**src/rtl/led_pwm_trail.sv**
```systemverilog
// led_pwm_trail: PWM-dimmed LED drive with optional fading trail (define LED_PWM_TRAIL_EN to enable decay)
module led_pwm_trail #(
  parameter int DECAY_DIV = 25000
) (
  input  logic       clk,
  input  logic       rs,
  input  logic [7:0] led_in,
  output logic [7:0] led_out
);
  logic [7:0][3:0] bright;
  logic [3:0] pwm_cnt;
  if (DECAY_DIV < 1 || DECAY_DIV > 65535) begin : g_bad_div
    $error("DECAY_DIV out of range 1..65535");
  end
`ifdef LED_PWM_TRAIL_EN
  localparam logic [15:0] LAST = 16'(DECAY_DIV - 1);
  logic [15:0] presc;
  logic decay_tick;
  assign decay_tick = presc == LAST;
  // free-running prescaler producing one decay step every DECAY_DIV cycles
  always_ff @(posedge clk) presc <= rs || decay_tick ? '0 : presc + 16'd1;
  // a lit input reloads full brightness; otherwise fade by one step per tick down to zero
  always_ff @(posedge clk)
    for (int i = 0; i < 8; i++)
      bright[i] <= rs ? 4'd0 : led_in[i] ? 4'd15 : decay_tick && bright[i] != 4'd0 ? bright[i] - 4'd1 : bright[i];
`else
  // no trail: brightness simply follows the input pattern
  always_ff @(posedge clk)
    for (int i = 0; i < 8; i++)
      bright[i] <= rs ? 4'd0 : led_in[i] ? 4'd15 : 4'd0;
`endif
  // 15-cycle PWM frame counter
  always_ff @(posedge clk) pwm_cnt <= rs || pwm_cnt == 4'd14 ? 4'd0 : pwm_cnt + 4'd1;
  // compare each brightness against the shared frame position
  always_ff @(posedge clk)
    for (int i = 0; i < 8; i++)
      led_out[i] <= !rs && bright[i] > pwm_cnt;
endmodule

```
**config.mk**
```make
export PLATFORM = asap7
export DESIGN_NAME = led_pwm_trail
export DESIGN_NICKNAME = d
export VERILOG_FILES = /design/src/rtl/led_pwm_trail.sv
export SDC_FILE = /design/constraint.sdc
export NUM_CORES = 1
export LEC_CHECK = 0
export ABC_CLOCK_PERIOD_IN_PS = 130
export BUFFER_PORTS_ARGS = -buffer_cell BUFx2_ASAP7_75t_R
export CAP_MARGIN = 20
export CORE_MARGIN = 1
export CORE_UTILIZATION = 50
export CORNER = BC
export CTS_CLUSTER_DIAMETER = 15
export CTS_CLUSTER_SIZE = 24
export DETAILED_ROUTE_END_ITERATION = 7
export PLACE_DENSITY = 0.75
export SLEW_MARGIN = 25
export SYNTH_ARGS = -nofsm -noshare
export SYNTH_HDL_FRONTEND = slang
export SYNTH_SLANG_ARGS = --single-unit
```
**constraint.sdc**
```tcl
# times in ps, capacitances in fF
create_clock -name clk -period 130 [get_ports clk]
set_clock_uncertainty 5 [all_clocks]
set_input_delay 13 -clock clk [delete_from_list [all_inputs] [get_ports clk]]
set_output_delay 13 -clock clk [all_outputs]
set_load 0.5 [all_outputs]
```
==> results.json, run 1 <==
{
  "nets": 115,
  "grt_use_total_pct": 4.47,
  "antennaDiodeCount": 0,
  "final_common_cell": "BUFx2",
  "ios": 18,
  "first_pass_iters": 2,
  "cp_top_family": "flip-flops",
  "critPathArrivalTime_ps": 145,
  "relSlewSlack_pct": 88.2,
  "syn_inst": 64,
  "die_area_um2": 40.1,
  "period_needed_ps": 121,
  "dp_hpwl_um": 94.1,
  "crit_slowest_cell": "DFFHQNx1",
  "drt-initial-drc-count": 8,
  "grt_pass1_wl_um": 228,
  "mappedNetlistArea_um2": 9.39,
  "layout-drive-gt1-share_pct": 54.8,
  "yosysWarnings": 1,
  "synth-seq-cells": 20,
  "clock-root-buffer": "BUFx2",
  "hold_viol": 0,
  "route.detailed.wl_per_inst_um": 0.970,
  "die_y_um": 6.33,
  "clk_pin_slew_ps": 24,
  "status": "completed",
  "place.gp.congestion": 0.460,
  "layout_common_cells": "37 x BUFx2, 20 x DFFHQNx1, 11 x INVx1, 11 x NOR2x1, 10 x AND2x2",
  "worstPathMaxFanout": 4,
  "synth_nets": 74,
  "cts_tree": "done",
  "htreeDepth": 1,
  "min_from": "rs",
  "finalSetupTns_ps": 0,
  "post-route-util_pct": 76.5,
  "hp-class": "in -> reg",
  "wl_m3_um": 58,
  "max_stage_delay_ps": 47,
  "tightest_slew_ps": 37.9,
  "slew_viol_final": 0,
  "postCtsSetupRepairBufs": 0,
  "cts_made_buffers": 3,
  "wl_m4_um": 10,
  "first_global_vias": 617,
  "syn_area_per_cell_um2": 0.147,
  "clock_sinks": 20,
  "fmax_mhz": 8270,
  "start_util_pct": 54.3,
  "fp.dieW_um": 6.33,
  "cts_buffer_depth": 2,
  "cp-start-kind": "register",
  "yosys.cell_types.count": 13,
  "wirelength_um": 130,
  "setup_viol": 0,
  "wl_m2_um": 47,
  "period_share_pct": 93.0,
  "portBuffers": 17,
  "grt_overflow_total": 0,
  "crit_type": "reg -> reg",
  "drv_cap": 0,
  "power_density_nw_per_um2": 31300,
  "total_power_w": 0.000414,
  "clock_latency_ps": 34,
  "row_count": 15,
  "drc_errors": 0,
  "crit_buf_inv": 2,
  "rsz0062_at_grt": "no",
  "cp_cell_sequence": "BUFx3 > INVx1 > OA211x2 > OA21x2",
  "seq_area_frac_synth_pct": 62.1,
  "area_delta_synth_final_pct": 40.8,
  "core_area_um2": 17.3,
  "timing.rr.start": "pwm_cnt[1]",
  "ant_nets": 0,
  "vias": 591,
  "grt_max_degree": 12,
  "ir_worst_vdd_mv": 9.58,
  "worstSetupEndpointType": "register",
  "required_ps": 154,
  "p_leak_nw": 7.63,
  "crit_start": "pwm_cnt[1]",
  "viasPerCell": 4.41
}
metrics by stage:
stage	std cells	area (µm²)	worst slack, ps	hold WS [ps]
after floorplan	64	9.39	5.33	10.2
after global placement	113	11.6	3.68	21.8
after detailed placement	113	11.6	3.01	21.9
after CTS	134	13.2	9.48	3.43
after global routing	134	13.2	5.50	2.38
final	134	13.2	9.12	3.36
cell type report:
| class | count | area (µm²) |
|---|---|---|
| clock buffers | 4 | 0.335 |
| fillers | 87 | 4.05 |
| inverters | 11 | 0.481 |
| multi-input cells | 31 | 2.87 |
| flip-flops and latches | 20 | 5.83 |
| well taps | 30 | 0.875 |
| repair buffers | 38 | 2.83 |
power breakdown:
part / internal, W / switching [W] / leakage [nW]
Clock: 0.0000499 / 0.0000706 / 0.217
Sequential: 0.000240 / 0.00000615 / 3.22
Combinational: 0.0000306 / 0.0000175 / 4.19
Yosys cell counts, drive strengths merged:
library cell | instances | area (µm²)
AND2 | 10 | 0.875
AND3 | 2 | 0.175
AO21 | 2 | 0.175
AO32 | 1 | 0.117
BUF | 2 | 0.219
DFFHQN | 20 | 5.83
INV | 11 | 0.481
NOR2 | 12 | 1.11
OA21 | 2 | 0.204
OA211 | 1 | 0.117
OR3 | 1 | 0.0875
timing repair:
item                                   CTS  global route
resized for setup                        1             0
hold buffers                            17             0
setup endpoints to repair                3             0
endpoints found under the hold margin    9             0
routing by layer:
layer	global-route usage (%)	share of wire, %
M2	8.28	36
M3	8.13	45
M4	1.86	7.7
M5	4.00	10
M6	0	0
M7	0	0
path summary, 6_finish.rpt:
kind	slack, ps	end	cells after the start
setup / recovery	9	pwm_cnt[1]	4
hold / removal	3	pwm_cnt[2]	4
setup reg to reg	9	pwm_cnt[1]	4
hold reg to reg	27	led_out[4]	1
state kept, by name, indices dropped and copies added (netlist names):
name / cells
bright: 8
led_out: 8
pwm_cnt: 4
logic make-up (layout without fill, tap and decap cells):
group,after synthesis,in the layout,synth area share [%]
compound gates,6,6,6.52
simple gates,25,25,23.9
flops,20,20,62.1
buf+inv,13,53,7.45
worst reg2reg max path, delay by kind of cell (launching register included):
family	cells	stage delay (ps)
AOI/OAI and AO/OA	2	36
buffers and inverters	2	28
DFF	1	47
(Power assumes the default switching activity.)
==> inputs of run 2 (changes only) <==
--- a/config.mk
+++ b/config.mk
@@ -5,16 +5,16 @@
 export SDC_FILE = /design/constraint.sdc
 export NUM_CORES = 1
 export LEC_CHECK = 0
+export ABC_AREA = 1
 export ABC_CLOCK_PERIOD_IN_PS = 130
 export BUFFER_PORTS_ARGS = -buffer_cell BUFx2_ASAP7_75t_R
 export CAP_MARGIN = 20
 export CORE_MARGIN = 1
-export CORE_UTILIZATION = 50
+export CORE_UTILIZATION = 52
 export CORNER = BC
 export CTS_CLUSTER_DIAMETER = 15
-export CTS_CLUSTER_SIZE = 24
 export DETAILED_ROUTE_END_ITERATION = 7
-export PLACE_DENSITY = 0.75
+export PLACE_DENSITY = 0.77
 export SLEW_MARGIN = 25
 export SYNTH_ARGS = -nofsm -noshare
 export SYNTH_HDL_FRONTEND = slang
==> run 2 against run 1 <==
Sequential share of layout area is 4.8 points lower. Global-route usage rose by 0.67 points. Power grew 2.9%. Synthesized cell count rose by 13%. Worst setup slack worse by 4.7 ps. Worst hold slack improved by 6.7 ps. Largest cell class unchanged. Largest power group unchanged.
==> results.json, run 2 <==
{
  "status": "completed",
  "post-route-util_pct": 77.5,
  "first_pass_iters": 2,
  "crit_type": "reg -> reg",
  "synth_nets": 82,
  "yosys.cell_types.count": 15,
  "vias": 658,
  "ant_nets": 0,
  "pwr-share-comb_pct": 13.7,
  "antennaDiodeCount": 0,
  "synth-seq-cells": 20,
  "grt_max_degree": 12,
  "required_ps": 152,
  "clock_latency_ps": 34,
  "die_area_um2": 41.9,
  "grt_use_total_pct": 5.14,
  "grt_overflow_total": 0,
  "ys.flop_type": "DFFHQNx1",
  "dp_hpwl_um": 95.7,
  "nets": 131,
  "wirelength_um": 149,
  "synthArstFlopShare_pct": 0,
  "ctsResizeCount": 0,
  "viasPerCell": 4.33,
  "synth_top_area_cell": "DFFHQNx1",
  "seq_area_frac_synth_pct": 56.0,
  "period_needed_ps": 126,
  "cp_top_family": "flip-flops",
  "hold_viol": 0,
  "route.detailed.wl_per_inst_um": 0.980,
  "portBuffers": 17,
  "synth_top_cells_by_count": "20 x DFFHQNx1, 11 x INVx1, 10 x NOR2x1",
  "mappedNetlistArea_um2": 10.4,
  "postCtsSetupRepairBufs": 0,
  "rsz0062_at_grt": "no",
  "power_density_nw_per_um2": 28700,
  "slew_viol_final": 0,
  "drv_cap": 0,
  "clk_pin_slew_ps": 25,
  "hp-class": "in -> reg",
  "p_clk_share_pct": 28.6,
  "finalSetupTns_ps": 0,
  "clock_sinks": 20,
  "synth_most_common_cell": "DFFHQNx1",
  "highest_layer": "M5",
  "worstSetupEndpointType": "register",
  "rrSetupSlack_ps": 4,
  "syn_area_per_cell_um2": 0.145,
  "layout_common_cells": "45 x BUFx2, 20 x DFFHQNx1, 11 x INVx1",
  "synthTopCellsByArea": "DFFHQNx1 56%, NOR2x1 8.4%, OA21x2 7.8%",
  "htreeDepth": 1,
  "final_common_cell": "BUFx2",
  "layout-drive-gt1-share_pct": 58.3,
  "syn_inst": 72,
  "drc_errors": 0,
  "wl_m4_um": 17,
  "relSlewSlack_pct": 85.4,
  "die_y_um": 6.47,
  "pwr-share-seq_pct": 57.7,
  "yosysWarnings": 1,
  "cts_made_buffers": 3,
  "first_global_vias": 717,
  "row_count": 16,
  "fillCellCount": 84,
  "clock-root-buffer": "BUFx2",
  "crit_buf_inv": 1,
  "fp.dieW_um": 6.47,
  "setup_viol": 0,
  "ir_worst_vdd_mv": 9.53,
  "drt-initial-drc-count": 12,
  "p_sw_w": 0.000101,
  "start_util_pct": 54.4,
  "yosys.area.top_type_share_pct": 56.0,
  "cts_buffer_depth": 2,
  "top_regs": "bright (8), led_out (8), pwm_cnt (4)",
  "cp-start-kind": "register",
  "critPathArrivalTime_ps": 148,
  "fmax_mhz": 7960,
  "tightest_slew_ps": 46.8,
  "worstPathMaxFanout": 9,
  "wl_m3_um": 74,
  "p_sw_share_pct": 23.6,
  "cp_cell_sequence": "INVx1 > NAND2x1 > OA21x2",
  "crit_slowest_cell": "DFFHQNx1",
  "max_stage_delay_ps": 44,
  "grt_pass1_wl_um": 271,
  "period_share_pct": 96.6,
  "internal-power_w": 0.000326,
  "area_delta_synth_final_pct": 42.4,
  "p_leak_nw": 8.56,
  "cts_tree": "done",
  "ios": 18,
  "place.gp.congestion": 0.477,
  "wl_m2_um": 50,
  "core_area_um2": 19.1
}
-- run 2: changes by cell type after synthesis, moves of 2 or more --
cell,before,now
OA21x2,2,8
NAND2x1,0,5
AND2x2,10,8
AND3x1,2,0
AO21x1,2,0
AOI21x1,0,2
-- run 2: path summary, 6_finish.rpt --
check              from         end  cells past startpoint
max          pwm_cnt[2]  led_out[0]                      3
min                  rs  pwm_cnt[3]                      5
max reg2reg  pwm_cnt[2]  led_out[0]                      3
min reg2reg  bright[26]  led_out[6]                      2
-- run 2: layout make-up --
cell class	count	area [µm²]	share of cell area [%]
clock buffers	4	0.335	2.26
inverters	13	0.671	4.52
multi-input cells	37	3.65	24.6
flip-flops and latches	20	5.83	39.3
well taps	32	0.933	6.29
repair buffers	46	3.41	23.0
-- run 2: timing repair --
item                                   in CTS  in global routing
setup endpoints to repair                   0                  0
hold buffers                               25                  0
endpoints found under the hold margin      11                  0
-- run 2: per-stage QoR --
step / setup WS (ps) / instances / cell area [µm²] / total power (W) / hold WS, ps
2_1_floorplan: 2.00 / 72 / 10.4 / 0.000283 / 10.2
5_1_grt: 1.25 / 152 / 14.8 / 0.000438 / 11.7
3_5_place_dp: 2.48 / 123 / 12.7 / 0.000296 / 21.8
3_3_place_gp: 4.73 / 123 / 12.7 / 0.000295 / 21.8
6_report: 4.41 / 152 / 14.8 / 0.000426 / 10.1
4_1_cts: 4.48 / 152 / 14.8 / 0.000425 / 8.62
-- run 2: power by group through the flow --
stage	logic (W)	clock network, W	registers, W
after floorplan	0.0000283	0	0.000254
after global placement	0.0000412	0	0.000254
after detailed placement	0.0000417	0	0.000254
after CTS	0.0000577	0.000121	0.000246
after global routing	0.0000612	0.000130	0.000246
final	0.0000584	0.000122	0.000246
-- run 2: worst min-delay path, stage by stage --
cell	delay (ps)
BUFx2	10
BUFx2	15
INVx4	8
OAI21x1	10
AOI21x1	6
-- run 2: logic make-up (layout without fill, tap and decap cells) --
logic type	count (synthesis)	in the layout	synth area share, %
buf+inv	15	63	8.96
simple gates	25	25	22.3
compound gates	11	11	11.2
flops	20	20	56.0
xor+xnor	1	1	1.54
-- run 2: layer usage --
metal,vias to the layer above,track usage [%]
M7,-,0
M6,0,0
M5,0,2.97
M4,9,3.00
M3,28,11.1
M2,313,8.17
M1,308,-
